This run uses the ASAP7 PDK with modified .lib files. The gates' delay, capacitance and power values were changed, so the results differ from those of the original ASAP7. The other PDK files (.lef, .gds, wire RC) are unchanged.

$ cat src/rtl/trace_retire_buffer_pkg.sv
// Shared types for the retire-trace buffer; entries gain a timestamp word when
// TRACE_RETIRE_TIMESTAMP_EN is defined.
package trace_retire_buffer_pkg;

  typedef struct packed {
    logic [31:0] pc;
    logic [31:0] instruction;
    logic        valid;
  } trace_retire_outputs_t;

  typedef enum logic [1:0] {
    TRACE_PC    = 2'd0,
    TRACE_INSTR = 2'd1,
    TRACE_TS    = 2'd2
  } trace_beat_t;

  typedef struct packed {
    logic [31:0] pc;
    logic [31:0] instruction;
`ifdef TRACE_RETIRE_TIMESTAMP_EN
    logic [31:0] timestamp;
`endif
  } trace_entry_t;

  localparam int TRACE_ENTRY_W = $bits(trace_entry_t);

endpackage

$ cat src/rtl/trace_retire_fifo.sv
// Flop-array FIFO with extra-MSB pointers; write visible on the next cycle, no fall-through.
// Caller may write while full only when it pops in the same cycle.
module trace_retire_fifo #(
  parameter int WIDTH = 64,
  parameter int DEPTH = 16,
  localparam int AW   = $clog2(DEPTH)
) (
  input  logic             clk,
  input  logic             rst,
  input  logic             wr_en,
  input  logic [WIDTH-1:0] wr_data,
  input  logic             rd_en,
  output logic [WIDTH-1:0] rd_data,
  output logic             full,
  output logic             empty,
  output logic [AW:0]      level
);

  logic [WIDTH-1:0] mem_q [DEPTH];
  logic [AW:0]      wr_ptr_q, wr_ptr_d;
  logic [AW:0]      rd_ptr_q, rd_ptr_d;

  assign wr_ptr_d = wr_ptr_q + {{AW{1'b0}}, wr_en};
  assign rd_ptr_d = rd_ptr_q + {{AW{1'b0}}, rd_en};

  always_ff @(posedge clk or posedge rst) begin
    if (rst) begin
      wr_ptr_q <= '0;
      rd_ptr_q <= '0;
    end else begin
      wr_ptr_q <= wr_ptr_d;
      rd_ptr_q <= rd_ptr_d;
    end
  end

  // Storage needs no reset: empty gates every read-side use.
  always_ff @(posedge clk) begin
    if (wr_en) mem_q[wr_ptr_q[AW-1:0]] <= wr_data;
  end

  assign rd_data = mem_q[rd_ptr_q[AW-1:0]];
  assign empty   = (wr_ptr_q == rd_ptr_q);
  assign full    = (wr_ptr_q[AW] != rd_ptr_q[AW]) &&
                   (wr_ptr_q[AW-1:0] == rd_ptr_q[AW-1:0]);
  assign level   = wr_ptr_q - rd_ptr_q;

endmodule

$ cat src/rtl/trace_retire_buffer.sv
// Buffers retire trace beats and streams each entry as 32-bit words (pc, instr[, ts if TRACE_RETIRE_TIMESTAMP_EN]).
// First word one cycle after push; stream holds under !out_ready; retire is never stalled, overflow drops are counted.
module trace_retire_buffer
  import trace_retire_buffer_pkg::*;
#(
  parameter int DEPTH      = 16,
  parameter int DROP_CNT_W = 16,
  localparam int LVL_W     = $clog2(DEPTH) + 1
) (
  input  logic                  clk,
  input  logic                  rst,
  input  trace_retire_outputs_t tr,
  output logic [31:0]           out_data,
  output logic                  out_valid,
  input  logic                  out_ready,
  output logic                  out_last,
  input  logic                  clear,
  output logic                  overflow,
  output logic [DROP_CNT_W-1:0] drop_count,
  output logic [LVL_W-1:0]      level
);

`ifdef TRACE_RETIRE_TIMESTAMP_EN
  localparam trace_beat_t LAST_BEAT = TRACE_TS;
`else
  localparam trace_beat_t LAST_BEAT = TRACE_INSTR;
`endif

  trace_beat_t            beat_q, beat_d;
  trace_entry_t           wr_entry, head;
  logic                   full, empty, accept, pop, push, drop;
  logic [31:0]            data_mux;
  logic                   overflow_q, overflow_d;
  logic [DROP_CNT_W-1:0]  drop_q, drop_d;

  assign wr_entry.pc          = tr.pc;
  assign wr_entry.instruction = tr.instruction;

`ifdef TRACE_RETIRE_TIMESTAMP_EN
  logic [31:0] cyc_q;

  always_ff @(posedge clk or posedge rst) begin
    if (rst) cyc_q <= '0;
    else     cyc_q <= cyc_q + 32'd1;
  end

  assign wr_entry.timestamp = cyc_q;
`endif

  assign out_valid = !empty;
  assign accept    = out_valid && out_ready;
  assign out_last  = !empty && (beat_q == LAST_BEAT);
  assign pop       = accept && out_last;
  // A pop on the last beat frees the slot in time for a same-cycle push.
  assign push      = tr.valid && (!full || pop);
  assign drop      = tr.valid && full && !pop;

  trace_retire_fifo #(
    .WIDTH (TRACE_ENTRY_W),
    .DEPTH (DEPTH)
  ) u_fifo (
    .clk     (clk),
    .rst     (rst),
    .wr_en   (push),
    .wr_data (wr_entry),
    .rd_en   (pop),
    .rd_data (head),
    .full    (full),
    .empty   (empty),
    .level   (level)
  );

  always_ff @(posedge clk or posedge rst) begin
    if (rst) beat_q <= TRACE_PC;
    else     beat_q <= beat_d;
  end

  always_comb begin
    beat_d   = beat_q;
    data_mux = 32'h0;
    case (beat_q)
      TRACE_PC: begin
        data_mux = head.pc;
        if (accept) beat_d = TRACE_INSTR;
      end
      TRACE_INSTR: begin
        data_mux = head.instruction;
`ifdef TRACE_RETIRE_TIMESTAMP_EN
        if (accept) beat_d = TRACE_TS;
`else
        if (accept) beat_d = TRACE_PC;
`endif
      end
`ifdef TRACE_RETIRE_TIMESTAMP_EN
      TRACE_TS: begin
        data_mux = head.timestamp;
        if (accept) beat_d = TRACE_PC;
      end
`endif
      default: beat_d = TRACE_PC;
    endcase
  end

  assign out_data = empty ? 32'h0 : data_mux;

  // A drop in the clear cycle survives the clear.
  always_comb begin
    overflow_d = overflow_q;
    drop_d     = drop_q;
    if (clear) begin
      overflow_d = drop;
      drop_d     = drop ? DROP_CNT_W'(1) : '0;
    end else if (drop) begin
      overflow_d = 1'b1;
      if (drop_q != {DROP_CNT_W{1'b1}}) drop_d = drop_q + DROP_CNT_W'(1);
    end
  end

  always_ff @(posedge clk or posedge rst) begin
    if (rst) begin
      overflow_q <= 1'b0;
      drop_q     <= '0;
    end else begin
      overflow_q <= overflow_d;
      drop_q     <= drop_d;
    end
  end

  assign overflow   = overflow_q;
  assign drop_count = drop_q;

endmodule

$ cat config.mk
export PLATFORM = asap7
export DESIGN_NAME = trace_retire_buffer
export DESIGN_NICKNAME = d
export VERILOG_FILES = /design/src/rtl/trace_retire_buffer_pkg.sv /design/src/rtl/trace_retire_fifo.sv /design/src/rtl/trace_retire_buffer.sv
export SDC_FILE = /design/constraint.sdc
export NUM_CORES = 1
export LEC_CHECK = 0
export BUFFER_PORTS_ARGS = -buffer_cell BUFx2_ASAP7_75t_R
export CAP_MARGIN = 30
export CORE_MARGIN = 1.2
export CORE_UTILIZATION = 45
export CORNER = TC
export CTS_BUF_LIST = BUFx4_ASAP7_75t_R BUFx8_ASAP7_75t_R
export DETAILED_ROUTE_END_ITERATION = 8
export PLACE_DENSITY = 0.66
export REMOVE_ABC_BUFFERS = 1
export SYNTH_ARGS = -nofsm -noshare
export SYNTH_HDL_FRONTEND = slang
export SYNTH_SLANG_ARGS = --single-unit
export TC_NLDM_LIB_FILES = /design/modified/asap7sc7p5t_AO_RVT_TT_nldm_211120.lib /design/modified/asap7sc7p5t_INVBUF_RVT_TT_nldm_220122.lib /design/modified/asap7sc7p5t_OA_RVT_TT_nldm_211120.lib /design/modified/asap7sc7p5t_SIMPLE_RVT_TT_nldm_211120.lib /design/modified/asap7sc7p5t_SEQ_RVT_TT_nldm_220123.lib
$ cat constraint.sdc
# times in ps, capacitances in fF
create_clock -name clk -period 1500 [get_ports clk]
set_input_delay 300 -clock clk [delete_from_list [all_inputs] [get_ports clk]]
set_output_delay 300 -clock clk [all_outputs]
set_load 5 [all_outputs]
$ cat asap7_excerpts/config.mk
# Some lines of asap7/config.mk
# A value set with ?= is a default, which the design's own settings replace.
export DONT_USE_CELLS          = *x1p*_ASAP7* *xp*_ASAP7*
export DONT_USE_CELLS          += SDF* ICG*
export IO_PLACER_H             ?= M4
export IO_PLACER_V             ?= M5
export PLACE_DENSITY ?= 0.60
export MIN_ROUTING_LAYER       ?= M2
export MIN_CLK_ROUTING_LAYER   ?= M4
export MAX_ROUTING_LAYER       ?= M7
$ cat asap7_excerpts/tech.lef
# Some lines of asap7/lef/asap7_tech_1x_201209.lef
LAYER M1
  TYPE ROUTING ;
  DIRECTION VERTICAL ;
  PITCH 0.036 ;
  WIDTH 0.018 ;
END M1
LAYER M2
  TYPE ROUTING ;
  DIRECTION HORIZONTAL ;
  WIDTH 0.018 ;
  PITCH 0.045 0.036 ;
END M2
LAYER M3
  TYPE ROUTING ;
  DIRECTION VERTICAL ;
  PITCH 0.036 ;
  WIDTH 0.018 ;
END M3
LAYER M4
  TYPE ROUTING ;
  DIRECTION HORIZONTAL ;
  PITCH 0.048 ;
  WIDTH 0.024 ;
END M4
LAYER M5
  TYPE ROUTING ;
  DIRECTION VERTICAL ;
  PITCH 0.048 ;
  WIDTH 0.024 ;
END M5
LAYER M6
  TYPE ROUTING ;
  DIRECTION HORIZONTAL ;
  PITCH 0.064 ;
  WIDTH 0.032 ;
END M6
LAYER M7
  TYPE ROUTING ;
  DIRECTION VERTICAL ;
  PITCH 0.064 ;
  WIDTH 0.032 ;
  TYPE ROUTING ;
  DIRECTION VERTICAL ;
END M7
# Some lines of asap7/lef/asap7sc7p5t_28_R_1x_220121a.lef
SITE asap7sc7p5t
  CLASS CORE ;
  SIZE 0.054 BY 0.270 ;
END asap7sc7p5t
$ cat asap7_excerpts/setRC.tcl
# Some lines of asap7/setRC.tcl
# Resistance in kohm and capacitance in fF, per um of wire. Final timing uses extracted values instead.
set_layer_rc -layer M2 -resistance 4.62311E-02 -capacitance 1.84542E-01
set_layer_rc -layer M3 -resistance 3.63251E-02 -capacitance 1.53955E-01
set_layer_rc -layer M4 -resistance 2.03083E-02 -capacitance 1.89434E-01
set_layer_rc -layer M5 -resistance 1.93005E-02 -capacitance 1.71593E-01
set_layer_rc -layer M6 -resistance 1.18619E-02 -capacitance 1.76146E-01
set_layer_rc -layer M7 -resistance 1.25311E-02 -capacitance 1.47030E-01
set_wire_rc -signal -resistance 3.23151E-02 -capacitance 1.73323E-01
set_wire_rc -clock -resistance 5.13971E-02 -capacitance 1.44549E-01
$ cat asap7_excerpts/modified/cells.lib
/* modified .lib (not the original values) */
/* Excerpt of the modified library that the flow read. It holds, for a selection of cell families,
   the type with the most total area after synthesis of the first run. It also covers part of the
   worst setup path after synthesis of the first run. Some of that path's arcs have their delay
   table, with only the index points near the path's slews and loads. Of an arc's conditions, only
   those that set its delay on the path are kept. Further tables are examples, with their first few
   index points only. All files have the units and conditions of the first. Everything else is left
   out. */
/* /design/modified/asap7sc7p5t_AO_RVT_TT_nldm_211120.lib (modified) */
library (asap7sc7p5t_AO_RVT_TT_nldm_211120) {
  delay_model : table_lookup;
  capacitive_load_unit (1,ff);
  leakage_power_unit : "1pW";
  time_unit : "1ps";
  voltage_unit : "1V";
  nom_voltage : 0.7;
  lu_table_template (delay_template_7x7_x1) {
    variable_1 : input_net_transition;
    variable_2 : total_output_net_capacitance;
  }
  power_lut_template (power_template_7x7_x1) {
    variable_1 : input_transition_time;
    variable_2 : total_output_net_capacitance;
  }
  cell (AO21x1_ASAP7_75t_R) {
    area : 0.08748;
    leakage_power () {
      value : 234.173;
    }
    pin (Y) {
      direction : output;
      function : "(A1 * A2) + (B)";
      max_capacitance : 46.08;
      timing () {
        related_pin : "A1";
        timing_sense : positive_unate;
        timing_type : combinational;
        cell_rise (delay_template_7x7_x1) {
          index_1 ("5, 10");
          index_2 ("0.72, 1.44");
          values ( \
            "13.9677, 16.7091", \
            "14.8958, 17.6359" \
          );
        }
      }
      internal_power () {
        related_pin : "B";
        when : "(!A1 * !A2)";
        rise_power (power_template_7x7_x1) {
          index_1 ("5, 10");
          index_2 ("0.72, 1.44");
          values ( \
            "0.057611, 0.0599218", \
            "0.0552398, 0.0574201" \
          );
        }
      }
    }
    pin (A1) {
      direction : input;
      capacitance : 0.528224;
      rise_capacitance : 0.528224;
      fall_capacitance : 0.520105;
    }
    pin (A2) {
      direction : input;
      capacitance : 0.541519;
      rise_capacitance : 0.541519;
      fall_capacitance : 0.541129;
    }
    pin (B) {
      direction : input;
      capacitance : 0.5422;
      rise_capacitance : 0.536284;
      fall_capacitance : 0.5422;
    }
  }
}
/* /design/modified/asap7sc7p5t_INVBUF_RVT_TT_nldm_220122.lib (modified) */
library (asap7sc7p5t_INVBUF_RVT_TT_nldm_211120) {
  lu_table_template (delay_template_7x7_x1) {
    variable_1 : input_net_transition;
    variable_2 : total_output_net_capacitance;
  }
  cell (BUFx2_ASAP7_75t_R) {
    area : 0.0729;
    leakage_power () {
      value : 177.354;
    }
    pin (Y) {
      direction : output;
      function : "A";
      max_capacitance : 92.16;
      timing () {
        related_pin : "A";
        timing_sense : positive_unate;
        timing_type : combinational;
        cell_rise (delay_template_7x7_x1) {
          index_1 ("20, 40, 80, 160");
          index_2 ("2.88, 5.76, 11.52");
          values ( \
            "23.729, 29.3276, 40.0271", \
            "28.8672, 34.5243, 45.2695", \
            "35.7938, 41.492, 52.2949", \
            "45.0769, 50.8683, 61.6969" \
          );
        }
      }
    }
    pin (A) {
      direction : input;
      capacitance : 0.571679;
      rise_capacitance : 0.571679;
      fall_capacitance : 0.571626;
    }
  }
  cell (INVx1_ASAP7_75t_R) {
    area : 0.04374;
    leakage_power () {
      value : 52.182;
    }
    pin (Y) {
      direction : output;
      function : "!A";
      max_capacitance : 46.08;
      timing () {
        related_pin : "A";
        timing_sense : negative_unate;
        timing_type : combinational;
        cell_rise (delay_template_7x7_x1) {
          index_1 ("5, 10, 20, 40, 80");
          index_2 ("1.44, 2.88, 5.76");
          values ( \
            "13.8762, 21.9615, 38.0356", \
            "16.3784, 24.4112, 40.5206", \
            "21.5287, 29.8421, 45.7651", \
            "29.185, 39.8129, 56.3463", \
            "39.6539, 54.6244, 76.5906" \
          );
        }
      }
    }
    pin (A) {
      direction : input;
      capacitance : 0.787309;
      rise_capacitance : 0.787309;
      fall_capacitance : 0.786952;
    }
  }
}
/* /design/modified/asap7sc7p5t_OA_RVT_TT_nldm_211120.lib (modified) */
library (asap7sc7p5t_OA_RVT_TT_nldm_211120) {
  lu_table_template (delay_template_7x7_x1) {
    variable_1 : input_net_transition;
    variable_2 : total_output_net_capacitance;
  }
  cell (OA211x2_ASAP7_75t_R) {
    area : 0.11664;
    leakage_power () {
      value : 194.889;
    }
    pin (Y) {
      direction : output;
      function : "(A1 * B * C) + (A2 * B * C)";
      max_capacitance : 92.16;
      timing () {
        related_pin : "A1";
        timing_sense : positive_unate;
        timing_type : combinational;
        cell_rise (delay_template_7x7_x1) {
          index_1 ("5, 10, 20");
          index_2 ("1.44, 2.88, 5.76");
          values ( \
            "36.7294, 42.5747, 52.334", \
            "38.6966, 44.5492, 54.297", \
            "43.0178, 48.8493, 58.5683" \
          );
        }
      }
    }
    pin (A1) {
      direction : input;
      capacitance : 0.53202;
      rise_capacitance : 0.526604;
      fall_capacitance : 0.53202;
    }
    pin (A2) {
      direction : input;
      capacitance : 0.56343;
      rise_capacitance : 0.56315;
      fall_capacitance : 0.56343;
    }
    pin (B) {
      direction : input;
      capacitance : 0.429255;
      rise_capacitance : 0.429255;
      fall_capacitance : 0.422428;
    }
    pin (C) {
      direction : input;
      capacitance : 0.440855;
      rise_capacitance : 0.440855;
      fall_capacitance : 0.431483;
    }
  }
}
/* /design/modified/asap7sc7p5t_SIMPLE_RVT_TT_nldm_211120.lib (modified) */
library (asap7sc7p5t_SIMPLE_RVT_TT_nldm_211120) {
  lu_table_template (delay_template_7x7_x1) {
    variable_1 : input_net_transition;
    variable_2 : total_output_net_capacitance;
  }
  power_lut_template (power_template_7x7_x1) {
    variable_1 : input_transition_time;
    variable_2 : total_output_net_capacitance;
  }
  cell (AND2x2_ASAP7_75t_R) {
    area : 0.08748;
    pin (Y) {
      direction : output;
      function : "(A * B)";
      max_capacitance : 92.16;
      timing () {
        related_pin : "B";
        timing_sense : positive_unate;
        timing_type : combinational;
        cell_rise (delay_template_7x7_x1) {
          index_1 ("20, 40");
          index_2 ("1.44, 2.88");
          values ( \
            "35.4124, 40.6733", \
            "42.9028, 48.2923" \
          );
        }
      }
    }
    pin (A) {
      direction : input;
      capacitance : 0.492993;
      rise_capacitance : 0.492993;
      fall_capacitance : 0.479505;
    }
    pin (B) {
      direction : input;
      capacitance : 0.536848;
      rise_capacitance : 0.536546;
      fall_capacitance : 0.536848;
    }
  }
  cell (AND3x1_ASAP7_75t_R) {
    area : 0.08748;
    leakage_power () {
      value : 192.452;
    }
    pin (Y) {
      direction : output;
      function : "(A * B * C)";
      max_capacitance : 46.08;
    }
    pin (A) {
      direction : input;
      capacitance : 0.60155;
      rise_capacitance : 0.600884;
      fall_capacitance : 0.60155;
    }
    pin (B) {
      direction : input;
      capacitance : 0.564075;
      rise_capacitance : 0.564075;
      fall_capacitance : 0.551923;
    }
    pin (C) {
      direction : input;
      capacitance : 0.563336;
      rise_capacitance : 0.563336;
      fall_capacitance : 0.550063;
    }
  }
  cell (FAx1_ASAP7_75t_R) {
    area : 0.20412;
    leakage_power () {
      value : 246.139;
    }
    pin (CON) {
      direction : output;
      function : "(!A * !B) + (!A * !CI) + (!B * !CI)";
      max_capacitance : 46.08;
      timing () {
        related_pin : "CI";
        timing_sense : negative_unate;
        timing_type : combinational;
        when : "(A * !B)";
        cell_fall (delay_template_7x7_x1) {
          index_1 ("10, 20, 40, 80");
          index_2 ("0.72, 1.44, 2.88");
          values ( \
            "20.9887, 26.6902, 37.8573", \
            "25.1174, 30.8548, 42.1478", \
            "32.5073, 39.4729, 50.7579", \
            "42.4624, 51.5354, 66.5713" \
          );
        }
      }
    }
    pin (SN) {
      direction : output;
      function : "(A * B * !CI) + (A * !B * CI) + (!A * B * CI) + (!A * !B * !CI)";
      max_capacitance : 46.08;
      timing () {
        related_pin : "CI";
        timing_sense : non_unate;
        timing_type : combinational;
        cell_fall (delay_template_7x7_x1) {
          index_1 ("40, 80");
          index_2 ("2.88, 5.76");
          values ( \
            "117.667, 188.969", \
            "134.612, 205.803" \
          );
        }
      }
    }
    pin (A) {
      direction : input;
      capacitance : 2.48467;
      rise_capacitance : 2.47967;
      fall_capacitance : 2.48467;
    }
    pin (B) {
      direction : input;
      capacitance : 2.71553;
      rise_capacitance : 2.71437;
      fall_capacitance : 2.71553;
    }
    pin (CI) {
      direction : input;
      capacitance : 2.03247;
      rise_capacitance : 2.02953;
      fall_capacitance : 2.03247;
    }
  }
  cell (NAND2x1_ASAP7_75t_R) {
    area : 0.08748;
    leakage_power () {
      value : 179.734;
    }
    pin (Y) {
      direction : output;
      function : "(!A) + (!B)";
      max_capacitance : 46.08;
      timing () {
        related_pin : "A";
        timing_sense : negative_unate;
        timing_type : combinational;
        cell_rise (delay_template_7x7_x1) {
          index_1 ("5, 10, 20");
          index_2 ("0.72, 1.44, 2.88");
          values ( \
            "11.9337, 15.3425, 21.9912", \
            "13.9064, 17.4271, 24.0536", \
            "18.1133, 21.5677, 28.2763" \
          );
        }
      }
    }
    pin (A) {
      direction : input;
      capacitance : 1.11891;
      rise_capacitance : 1.11891;
      fall_capacitance : 1.07799;
    }
    pin (B) {
      direction : input;
      capacitance : 1.11907;
      rise_capacitance : 1.11739;
      fall_capacitance : 1.11907;
    }
  }
  cell (NOR2x1_ASAP7_75t_R) {
    area : 0.08748;
    leakage_power () {
      value : 162.484;
    }
    pin (Y) {
      direction : output;
      function : "(!A * !B)";
      max_capacitance : 46.08;
      timing () {
        related_pin : "A";
        timing_sense : negative_unate;
        timing_type : combinational;
        cell_rise (delay_template_7x7_x1) {
          index_1 ("5, 10");
          index_2 ("0.72, 1.44, 2.88");
          values ( \
            "10.3507, 13.4797, 19.6439", \
            "12.0276, 15.1813, 21.3775" \
          );
        }
      }
      internal_power () {
        related_pin : "B";
        rise_power (power_template_7x7_x1) {
          index_1 ("5, 10");
          index_2 ("0.72, 1.44");
          values ( \
            "0.244047, 0.24883", \
            "0.23631, 0.243669" \
          );
        }
      }
    }
    pin (A) {
      direction : input;
      capacitance : 1.05143;
      rise_capacitance : 1.01193;
      fall_capacitance : 1.05143;
    }
    pin (B) {
      direction : input;
      capacitance : 1.06804;
      rise_capacitance : 1.06804;
      fall_capacitance : 1.06545;
    }
  }
  cell (OR3x1_ASAP7_75t_R) {
    area : 0.08748;
    leakage_power () {
      value : 102.738;
    }
    pin (Y) {
      direction : output;
      function : "(A) + (B) + (C)";
      max_capacitance : 46.08;
      timing () {
        related_pin : "A";
        timing_sense : positive_unate;
        timing_type : combinational;
        cell_rise (delay_template_7x7_x1) {
          index_1 ("5, 10, 20");
          index_2 ("0.72, 1.44, 2.88");
          values ( \
            "11.309, 13.9102, 18.8536", \
            "12.7333, 15.3297, 20.2808", \
            "15.1771, 17.7797, 22.7363" \
          );
        }
      }
    }
    pin (A) {
      direction : input;
      capacitance : 0.603339;
      rise_capacitance : 0.603339;
      fall_capacitance : 0.6012;
    }
    pin (B) {
      direction : input;
      capacitance : 0.564123;
      rise_capacitance : 0.552578;
      fall_capacitance : 0.564123;
    }
    pin (C) {
      direction : input;
      capacitance : 0.564415;
      rise_capacitance : 0.551792;
      fall_capacitance : 0.564415;
    }
  }
  cell (TIEHIx1_ASAP7_75t_R) {
    area : 0.04374;
    leakage_power () {
      value : 1.37663;
    }
    pin (H) {
      direction : output;
      function : "1";
    }
  }
  cell (XNOR2x2_ASAP7_75t_R) {
    area : 0.16038;
    leakage_power () {
      value : 404.478;
    }
    pin (Y) {
      direction : output;
      function : "(A * B) + (!A * !B)";
      max_capacitance : 92.16;
      timing () {
        related_pin : "A";
        timing_sense : positive_unate;
        timing_type : combinational;
        when : "B";
        cell_rise (delay_template_7x7_x1) {
          index_1 ("5, 10, 20");
          index_2 ("1.44, 2.88, 5.76");
          values ( \
            "24.1316, 28.2042, 35.1981", \
            "25.404, 29.476, 36.4713", \
            "27.8814, 31.9399, 38.9092" \
          );
        }
      }
    }
    pin (A) {
      direction : input;
      capacitance : 1.10883;
      rise_capacitance : 1.10397;
      fall_capacitance : 1.10883;
    }
    pin (B) {
      direction : input;
      capacitance : 1.072;
      rise_capacitance : 1.072;
      fall_capacitance : 0.952778;
    }
  }
}
/* /design/modified/asap7sc7p5t_SEQ_RVT_TT_nldm_220123.lib (modified) */
library (asap7sc7p5t_SEQ_RVT_TT_nldm_220123) {
  lu_table_template (delay_template_7x7) {
    variable_1 : input_net_transition;
    variable_2 : total_output_net_capacitance;
  }
  power_lut_template (passive_power_template_7x1) {
    variable_1 : input_transition_time;
  }
  cell (DFFASRHQNx1_ASAP7_75t_R) {
    area : 0.37908;
    pin (QN) {
      direction : output;
      function : "IQN";
      max_capacitance : 46.08;
      timing () {
        related_pin : "CLK";
        timing_sense : non_unate;
        timing_type : rising_edge;
        cell_fall (delay_template_7x7) {
          index_1 ("5, 10, 20");
          index_2 ("0.72, 1.44");
          values ( \
            "70.1038, 77.8982", \
            "72.3973, 80.2096", \
            "76.8962, 84.7106" \
          );
        }
      }
    }
    pin (CLK) {
      direction : input;
      capacitance : 0.560108;
      rise_capacitance : 0.560108;
      fall_capacitance : 0.557926;
    }
    pin (D) {
      direction : input;
      capacitance : 0.679632;
      rise_capacitance : 0.679632;
      fall_capacitance : 0.676094;
    }
    pin (RESETN) {
      direction : input;
      capacitance : 0.895146;
      rise_capacitance : 0.895146;
      fall_capacitance : 0.892162;
    }
    pin (SETN) {
      direction : input;
      capacitance : 1.30613;
      rise_capacitance : 1.30346;
      fall_capacitance : 1.30613;
    }
    ff (IQN,IQNN) {
      clear : "!SETN";
      clocked_on : "CLK";
      next_state : "!D";
      preset : "!RESETN";
    }
  }
  cell (DFFHQNx1_ASAP7_75t_R) {
    area : 0.2916;
    leakage_power () {
      value : 362.984;
    }
    pin (QN) {
      direction : output;
      function : "IQN";
      max_capacitance : 46.08;
    }
    pin (CLK) {
      direction : input;
      capacitance : 0.574431;
      rise_capacitance : 0.574105;
      fall_capacitance : 0.574431;
      internal_power () {
        when : "(!D * !QN)";
        fall_power (passive_power_template_7x1) {
          index_1 ("5, 10");
          values ( \
            "0.350041, 0.347947" \
          );
        }
      }
    }
    pin (D) {
      direction : input;
      capacitance : 0.676175;
      rise_capacitance : 0.676175;
      fall_capacitance : 0.672404;
    }
    ff (IQN,IQNN) {
      clocked_on : "CLK";
      next_state : "!D";
    }
  }
}
The following results are with the modified .lib, not the original.
; Yosys cells after proc, flatten, opt, wreduce, memory -nomap -nowiden
; Memory sizes are Yosys's and may differ from the RTL's.
; Cells that the tools add are included.
[totals]
reg_bits = 29
ramBits = 1024
mem_count = 1
[op_classes]
n_eq_ne = 7
muxes = 13
n_reduce_logical = 16
addsub = 4
[mem_list]
columns = name, depth, width, read_ports, rd_ports_with_merged_regs, write_ports, line
row1 = u_fifo.mem_q, 16, 64, 1, 0, 1, trace_retire_fifo.sv:19  ; logic [WIDTH-1:0] mem_q [DEPTH];
[op_table]
columns = op, count
row1 = one-hot mux 32 bit (2 select lines), 1
row2 = 2-to-1 mux 16 bit, 3
row3 = 2-to-1 mux 32 bit, 1
row4 = "adder 16 x 1 -> 16 bit, second input constant", 1
row5 = "inequality test 16 bit, second input constant", 1
row6 = adder 5 x 1 -> 5 bit, 2
row7 = logical AND 1 bit, 7
row8 = equality test 5 bit, 1
row9 = 2-to-1 mux 1 bit, 5
row10 = subtractor 5 bit, 1
row11 = equality test 4 bit, 1
row12 = 2-to-1 mux 2 bit, 2
row13 = "inequality test 2 bit, second input constant", 2
row14 = one-hot mux 2 bit (2 select lines), 1
row15 = AND reduction 2 bit, 2
row16 = nonzero test 2 bit, 2
row17 = zero test 1 bit, 3
row18 = "equality test 2 x 1 -> 1 bit, second input constant", 1
row19 = zero test 2 bit, 1
row20 = logical OR 1 bit, 1
row21 = inequality test 1 bit, 1

; Longest topological paths before layout
; Gate-level depths: netlist of the first run.
[logic_depth]
depth_word = 8
ltp_mapped = 11

; Hierarchy
; Synthesis of the first run repeated with hierarchy kept, for this count alone.
[unflattened]
cells_unflattened = 5616
area_unflattened_um2 = 714.682
[by_module_without_submodules]
columns = mod, area_each_um2, instances, cells_each
row1 = trace_retire_fifo, 688.628, 1, 5378
row2 = trace_retire_buffer, 26.054, 1, 238

; Least setup slack after synthesis of the first run
; No wires, ideal clock.
[synth_timing]
path_kind = flip-flop to output port
startpoint = register u_fifo.rd_ptr_q[0]
endpoint = output level[3]
required_time_ps = 1200.0
slack_ps = 653.8
path_stages_with_launch = 11
t_arrival_ps = 546.2
path_cell_list = DFFASRHQNx1 > BUFx3 > INVx1 > BUFx2 > BUFx2 > AND2x2 > FAx1 > INVx1 > FAx1 > INVx1 > FAx1
[synth_between]
elab_chain_len = 1
[synth_rtl]
columns = item, line
row1 = start: declaration, trace_retire_fifo.sv:21  ; logic [AW:0] rd_ptr_q, rd_ptr_d;
row2 = start signal: assignment, trace_retire_fifo.sv:32  ; rd_ptr_q <= rd_ptr_d;
row3 = subtractor 5 bit, trace_retire_fifo.sv:45  ; assign level = wr_ptr_q - rd_ptr_q;
row4 = end: declaration, trace_retire_buffer.sv:20  ; output logic [LVL_W-1:0] level
; No other way between the ends.

; Worst setup path after layout of the first run
[layout_timing]
startpoint = register u_fifo.rd_ptr_q[0]
endpoint = output out_data[12]
[layout_between]
elab_chain_len = 3
[layout_rtl]
columns = item, line
row1 = memory (16 x 64 bit), n/a
row2 = one-hot mux 32 bit (2 select lines), trace_retire_buffer.sv:81  ; case (beat_q)
row3 = 2-to-1 mux 32 bit (*), trace_retire_buffer.sv:104  ; assign out_data = empty ? 32'h0 : data_mux;
row4 = end: declaration, trace_retire_buffer.sv:13  ; output logic [31:0] out_data,
; Every way passes the cells marked *; elsewhere a longest branch is shown, timed or not.

; Cells and area after synthesis of the first run, for the excerpt's cell types
[synth_cells_by_type]
columns = lib_cell, count, total_area_um2
row1 = DFFHQNx1, 1024, 298.598
row2 = AO21x1, 1097, 95.966
row3 = NOR2x1, 775, 67.797
row4 = NAND2x1, 651, 56.949
row5 = OA211x2, 394, 45.956
row6 = BUFx2, 484, 35.284
row7 = INVx1, 416, 18.196
row8 = OR3x1, 137, 11.985
row9 = DFFASRHQNx1, 28, 10.614
row10 = XNOR2x2, 14, 2.245
row11 = AND3x1, 16, 1.400
row12 = AND2x2, 14, 1.225
row13 = FAx1, 3, 0.612
row14 = TIEHIx1, 1, 0.044
row15 = types not in the excerpt (20), 518, 61.863
row16 = total, 5572, 708.734

; Worst setup path after synthesis of the first run, arc by arc
; No wires, ideal clock.
[synth_path_start]
path_kind = flip-flop to output port
launch_clk_at_ps = 0.0
[synth_arcs]
columns = lib_cell, arc, edge_in_out, input_slew_ps, load_cap_fF, cell_delay_ps
row1 = DFFASRHQNx1, CLK to QN, rise to fall, 0.0, 0.67, 67.3
row2 = BUFx3, A to Y, fall to fall, 27.9, 4.80, 27.2
row3 = INVx1, A to Y, fall to rise, 14.7, 5.15, 39.6
row4 = BUFx2, A to Y, rise to rise, 66.9, 6.26, 40.2
row5 = BUFx2, A to Y, rise to rise, 30.0, 5.42, 31.3
row6 = AND2x2, B to Y, rise to rise, 25.8, 2.03, 39.8
row7 = FAx1, CI to CON, rise to fall, 21.5, 0.79, 26.2
row8 = INVx1, A to Y, fall to rise, 43.8, 2.03, 34.7
row9 = FAx1, CI to CON, rise to fall, 40.5, 0.79, 33.3
row10 = INVx1, A to Y, fall to rise, 47.5, 2.03, 35.8
row11 = FAx1, CI to SN, rise to fall, 41.8, 5.00, 170.9
[synth_capture]
t_arrival_ps = 546.2
required_time_ps = 1200.0
slack_ps = 653.8

The following results are with the modified .lib, not the original.
==> metrics, run 1 <==
Slew @ Worst Pin 379 ps; CP max FO 150; die height approximately 42 um; Final TNS setup 0 ps; DRT iter0 DRCs approximately 1.2k; die area 1770 um^2; P_leak 897 nW; CP Launch Type flop; core box area around 1600 um^2; Max-Cap Viols 0; post-route ant nets 0; sequential share of the synthesized area 0.436; # nets final roughly 5.5k; clk buf depth 3; final instance area 733 um^2; Area contributors post-synth DFFHQNx1 (42%), AO21x1 (14%), NOR2x1 (9.6%); R2R Path End u_fifo.mem_q[3][3]; worst vdd ir 0.00321 V; post-synthesis area per instance 0.127 um^2; Detail Route M3 WL 7.83 mm; Cell Chain, Critical Path BUFx6f, BUFx6f, BUFx10, BUFx3, NAND2x1, OA211x2, OR3x1, AO21x1, AO33x2, BUFx2; R2R Setup Slk approximately 710 ps; ant diodes 0; Initial Util 0.454; fin cells slightly below 6k; number of synthesized register bits between 1k and 1.5k; routability cong. 0.553; Worst-Skew Late Latency between 90 and 100 ps; vias in the first global route 42.1k; Post-Place Cells roughly 5.6k; M4 Wirelength 1.77 mm; total grt overflow 0; first-pass GRT wire length between 20 and 25 mm; Layout area overhead 3.39%; PortBufs around 120; CP arrival 895 ps; P per Cell Area 5490 nW/um^2; H-Tree Depth 4; critical path depth in cells 10; vias 48.6k; number of setup buffers added after CTS 0; Critical R2R Launch u_fifo.rd_ptr_q[3]; CP max stage delay approximately 100 ps; Yosys cell types 34; Crit. End Element primary output; Mapped Cells 5572; CTS Buf Count 134; Final Hold Viols 0; Post-CTS Resized 0; Setup violations, final 0; clk root buf BUFx8; post-synthesis cell area 709 um^2; Reg clk slew, reported paths roughly 15 ps; CTS Hold Bufs 0; DRT Pass-1 Iters 4; DRT Wirelength 16.9 mm; final worst-path cycle share 0.796; Reg2Reg Depth 7; CTS tree built; DR WL/cell slightly below 3 um; status finished with violations; detailed placement HPWL 8.46 mm; fmax 0.837 GHz; post-synthesis async set-or-reset flop share 0.0266; slew margin rel. -0.186; Rows roughly 150; Syn. warnings 1; Crit Path Category reg2out; Yosys top cell area share 0.421; routed vias/inst 8.32; Top delay family on crit path buffers and inverters; Synth area leader DFFHQNx1; drt drc 0; IO Pins between 100 and 150; critical path's slowest cell DFFASRHQNx1; pin count of the biggest net entering global routing about 150; failing checks max-slew violations; clk sinks 1052; WP buf/inv 5; Post-DP Area 699 um^2; Post-Route Skew 8.02 ps; Crit path top cell by count BUFx6f; min-delay worst type reg2reg; last element of the critical path out_data[12]; Slew Limit Fails 104; RSZ-0062 raised after global routing false; share of cells above drive strength 1 0.175; M2 WL 6.86 mm; required time worst endpoint 1200 ps; Chip Width 42.1 um; CP Launch Point u_fifo.rd_ptr_q[0]; Total GRT Usage 0.111; Post-synth top flop DFFHQNx1; fin crit period approximately 1200 ps
## flip-flops by register name (all words and copies together), names as in the netlist
| register | cells |
|---|---|
| overflow | 1 |
| drop_count | 16 |
| u_fifo.mem_q | 1024 |
| beat_q | 1 |
| u_fifo.wr_ptr_q | 5 |
| u_fifo.rd_ptr_q | 5 |
## synth_stat cells, drive strengths merged (8+ instances only)
master,instances
AND2,17
AND4,10
BUF,530
DFFASRHQN,28
INV,417
AO33,96
DFFHQN,1024
NOR2,775
AO21,1097
OR4,70
NAND2,651
OA211,394
XNOR2,15
AOI211,8
OR3,137
AOI21,259
AND3,16
## metal layers
metal	vias up	global-route usage
M7	-	0
M6	0	0
M5	2	0.0206
M4	299	0.0256
M3	2907	0.220
M2	27079	0.277
M1	18357	-
## worst min path at each step
stage	startpoint	endpoint	depth (start not counted)
floorplan	u_fifo.mem_q[11][0]	u_fifo.mem_q[11][0]	2
global placement	u_fifo.mem_q[3][3]	u_fifo.mem_q[3][3]	2
detailed placement	u_fifo.mem_q[7][55]	u_fifo.mem_q[7][55]	2
CTS	u_fifo.mem_q[15][36]	u_fifo.mem_q[15][36]	2
global route	u_fifo.mem_q[15][33]	u_fifo.mem_q[15][33]	2
finish	u_fifo.mem_q[11][33]	u_fifo.mem_q[11][33]	2
## worst reg2reg max path, stage by stage (launching register included)
cell and delay (ps):
DFFASRHQNx1 176, XOR2x2 74, OR4x1 55, OA211x2 115
BUFx3 89, AND2x4 131, BUFx3 71, AO21x1 68
## layout by cell type (no fill, tap or decap), types with 17 or more instances in the layout
master,netlist,final
AO21x1,1097,1097
AO33x2,96,96
AOI21x1,259,259
BUFx2,484,124
BUFx3,44,42
BUFx4,0,51
BUFx6f,2,17
BUFx8,0,157
DFFASRHQNx1,28,28
DFFHQNx1,1024,1024
INVx1,416,411
NAND2x1,651,651
NOR2x1,775,775
OA211x2,394,394
OR3x1,137,137
OR4x1,70,70
TIEHIx1,1,28
## layout make-up
cell class,instances,area [um^2]
fillers,7720,830
multi-input cells,3572,342
flip-flops and latches,1052,309
clock buffers,208,32.7
inverters,417,18.4
repair buffers,192,17.7
well taps,366,10.7
tie cells,28,1.22
clock inverters,15,1.04
## where the power goes
| group | internal [W] | total (W) | switching (W) |
|---|---|---|---|
| sequential | 0.00100 | 0.00139 | 0.000389 |
| clock | 0.000316 | 0.000656 | 0.000339 |
| combinational | 0.000822 | 0.00198 | 0.00115 |
| total | 0.00214 | 0.00402 | 0.00188 |
## cells by family (layout without fill, tap and decap cells)
family                     after synthesis  count (layout)  synth area share
AOI/OAI and AO/OA                     1866            1866             0.267
and+or+nand+nor                       1684            1684             0.210
DFF                                   1052            1052             0.436
buffers and inverters                  947             832            0.0814
xor gates and xnor gates                19              19           0.00432
adders and majority gates                3               3          0.000864
other                                    1              28         0.0000617
## metrics by stage
step           setup WS [ps]  hold slack (ps)  total power (W)   util
6_report                 305             77.5          0.00402  0.469
5_1_grt                  312             79.2          0.00418  0.469
4_1_cts                  372             78.3          0.00402  0.469
3_5_place_dp             487             77.9          0.00336  0.447
3_3_place_gp             494             77.5          0.00335  0.447
2_1_floorplan         -14467             76.5          0.00305      -
Power figures use the tool's default switching activity.
==> run 2: changes to the inputs <==
- clock period: 1500 -> 1140 ps (I/O delays scaled with it)
The following results are with the modified .lib, not the original.
==> run 2 against run 1 <==
The flow still finishes with violations (max-slew violations). Cell area rose by 0.42%. Sequential cell count did not move. Hold slack improved by 0.13 ps. Largest cell class unchanged. Worst setup slack got worse by 130 ps. Combinational power rose by 31%.
==> metrics, run 2 (same netlist as run 1, synthesis figures left out) <==
number of setup buffers added after CTS 0 (unchanged); Final Util 0.471 (was 0.469); Power Internal 0.00284 W (was 0.00214 W); worst vdd ir 0.00372 V (was 0.00321 V); P_leak 906 nW (was 897 nW); drt drc 0 (unchanged); FF+latch area 309 um^2 (unchanged); routed vias/inst 8.32 (about the same); area of the multi-input gates 342 um^2 (unchanged); min-delay worst type reg2reg (unchanged); final instance area 736 um^2 (was 733 um^2); Max Used Layer M5; WP buf/inv 4 (was 5); critical path's slowest cell DFFASRHQNx1 (unchanged); DRT Wirelength 16.8 mm (was 16.9 mm); Initial Util 0.454 (unchanged); # nets final 5474 (was 5469); Worst-Skew Late Latency 99 ps (about the same); CP max FO 132 (was 150); P per Cell Area 7230 nW/um^2 (was 5490 nW/um^2); die height 42.1 um (unchanged); H-Tree Depth 4 (unchanged); most frequent cells in the layout AO21x1 (1097), DFFHQNx1 (1024), NOR2x1 (775) (unchanged); failing checks max-slew violations (unchanged); Gate power share 0.489 (was 0.491); NetSw 0.00248 W (was 0.00188 W); pin count of the biggest net entering global routing 145 (was 151); Crit path top cell by count BUFx3 (was BUFx6f); Detail Route M3 WL 7.88 mm (was 7.83 mm); Layout area overhead 3.83% (was 3.39%); Crit Path Category reg2out (unchanged); status finished with violations (unchanged); final worst-path cycle share 0.849; clk buf depth 3 (unchanged); fin crit period just under 1000 ps; Crit. End Element primary output (unchanged); PortBufs 124 (unchanged); total grt overflow 0 (unchanged); CP arrival 739 ps (was 895 ps); final setup margin 173 ps (was 305 ps); vias in the first global route 42.1k (about the same); Final Hold Viols 0 (unchanged); clock share of power 0.167 (was 0.163); Critical R2R Launch u_fifo.rd_ptr_q[0] (was u_fifo.rd_ptr_q[3]); most common cell after layout, fill and taps aside AO21x1 (unchanged); M4 Wirelength 1.80 mm (was 1.77 mm); HP Start u_fifo.mem_q[11][49] (was u_fifo.mem_q[11][33]); core box area 1560 um^2 (unchanged); DRT Pass-1 Iters 6 (was 4); routability cong. 0.553 (about the same); fmax 1.03 GHz; CTS Buf Count 135 (was 134); Post-DP Area 699 um^2 (about the same); clk root buf BUFx8 (unchanged); CTS tree built (unchanged); Cell Chain, Critical Path BUFx10, BUFx3, BUFx3, NAND2x1, OA211x2, OR3x1, AO21x1, AO33x2, BUFx2 (was BUFx6f, BUFx6f, BUFx10, BUFx3, NAND2x1, OA211x2, OR3x1, AO21x1, AO33x2, BUFx2); max reg flops 1024 (unchanged); Final TNS setup 0 ps (unchanged); Rows 146 (unchanged); filler instances 7715 (was 7720); Reg clk slew, reported paths 16 ps (was 15 ps); CP Launch Point u_fifo.rd_ptr_q[0] (unchanged); required time worst endpoint 912 ps (was 1200 ps); DRT iter0 DRCs 1275 (was 1172); Sw Share 0.466 (was 0.468); Top delay family on crit path buffers and inverters (unchanged); M2 WL 6.71 mm (was 6.86 mm); CP Launch Type flop (unchanged); Setup violations, final 0 (unchanged); DR WL/cell 2.86 um (was 2.88 um); Max-Cap Viols 0 (unchanged); Post-CTS Resized 0 (unchanged); Reg power frac 0.344 (was 0.346); post-route ant nets 0 (unchanged); share of cells above drive strength 1 0.177 (was 0.175); Total GRT Usage 0.111 (about the same); Slew @ Worst Pin 405 ps (was 379 ps); vias 48.8k (was 48.6k); Chip Width 42.1 um (unchanged); Post-Route Skew 7.52 ps (was 8.02 ps); CTS Hold Bufs 0 (unchanged); CP max stage delay 102 ps (about the same); dpl ws 300 ps (was 487 ps); RSZ-0062 raised after global routing false (unchanged); Slew Limit Fails 78 (was 104); IO Pins 125 (unchanged); first-pass GRT wire length 24.7 mm (was 24.6 mm); detailed placement HPWL 8.72 mm (was 8.46 mm); clk sinks 1052 (unchanged); slew margin rel. -0.267 (was -0.186); ant diodes 0 (unchanged); die area 1770 um^2 (unchanged)
run 2: cell types whose count changed in the layout (fill, tap and decap cells not counted), moves of 2 or more:
cell / before / now
BUFx16f: 0 / 3
INVx2: 12 / 16
BUFx8: 157 / 166
BUFx6f: 17 / 19
BUFx3: 42 / 40
run 2: final cells by class:
type / count / area share
Multi-Input combinational cell: 3572 / 0.464
Sequential cell: 1052 / 0.420
Clock buffer: 218 / 0.0467
Timing Repair Buffer: 196 / 0.0258
Inverter: 417 / 0.0251
Tap cell: 366 / 0.0145
Tie cell: 28 / 0.00166
Clock inverter: 18 / 0.00157
run 2: through the flow:
stage,power (W),cells,hold slack (ps)
6_report,0.00532,5867,77.6
5_1_grt,0.00553,5867,78.9
4_1_cts,0.00531,5864,78.1
3_5_place_dp,0.00442,5628,77.9
3_3_place_gp,0.00440,5625,77.6
2_1_floorplan,0.00393,5069,76.5
run 2: worst paths after layout:
| check | cells after the start | slack (ps) | end |
|---|---|---|---|
| min in group asynchronous | 2 | 162 | drop_count[15] |
| max in group asynchronous | 2 | 921 | u_fifo.rd_ptr_q[3] |
| hold reg to reg | 2 | 78 | u_fifo.mem_q[11][49] |
| setup / recovery | 9 | 173 | out_data[19] |
| hold / removal | 2 | 78 | u_fifo.mem_q[11][49] |
| setup reg to reg | 8 | 457 | u_fifo.mem_q[15][52] |
run 2: power groups by stage:
stage	combinational, W	clock, W	sequential (W)
final	0.00260	0.000889	0.00183
after global routing	0.00273	0.000933	0.00186
after CTS	0.00258	0.000894	0.00183
after detailed placement	0.00257	0	0.00185
after global placement	0.00256	0	0.00184
after floorplan	0.00206	0	0.00187
run 2: routing by layer:
| layer | up-vias | global-route usage |
|---|---|---|
| M7 | - | 0 |
| M6 | 0 | 0 |
| M5 | 0 | 0.0209 |
| M4 | 314 | 0.0244 |
| M3 | 2866 | 0.222 |
| M2 | 27247 | 0.275 |
| M1 | 18379 | - |
run 2: worst reg2reg max path: stages, from the launching register on:
cell and delay (ps):
DFFASRHQNx1 105, BUFx10 55, XNOR2x1 70, INVx2 22
OR4x1 37, OA211x2 89, AND2x2 144, BUFx3 97
AO21x1 46
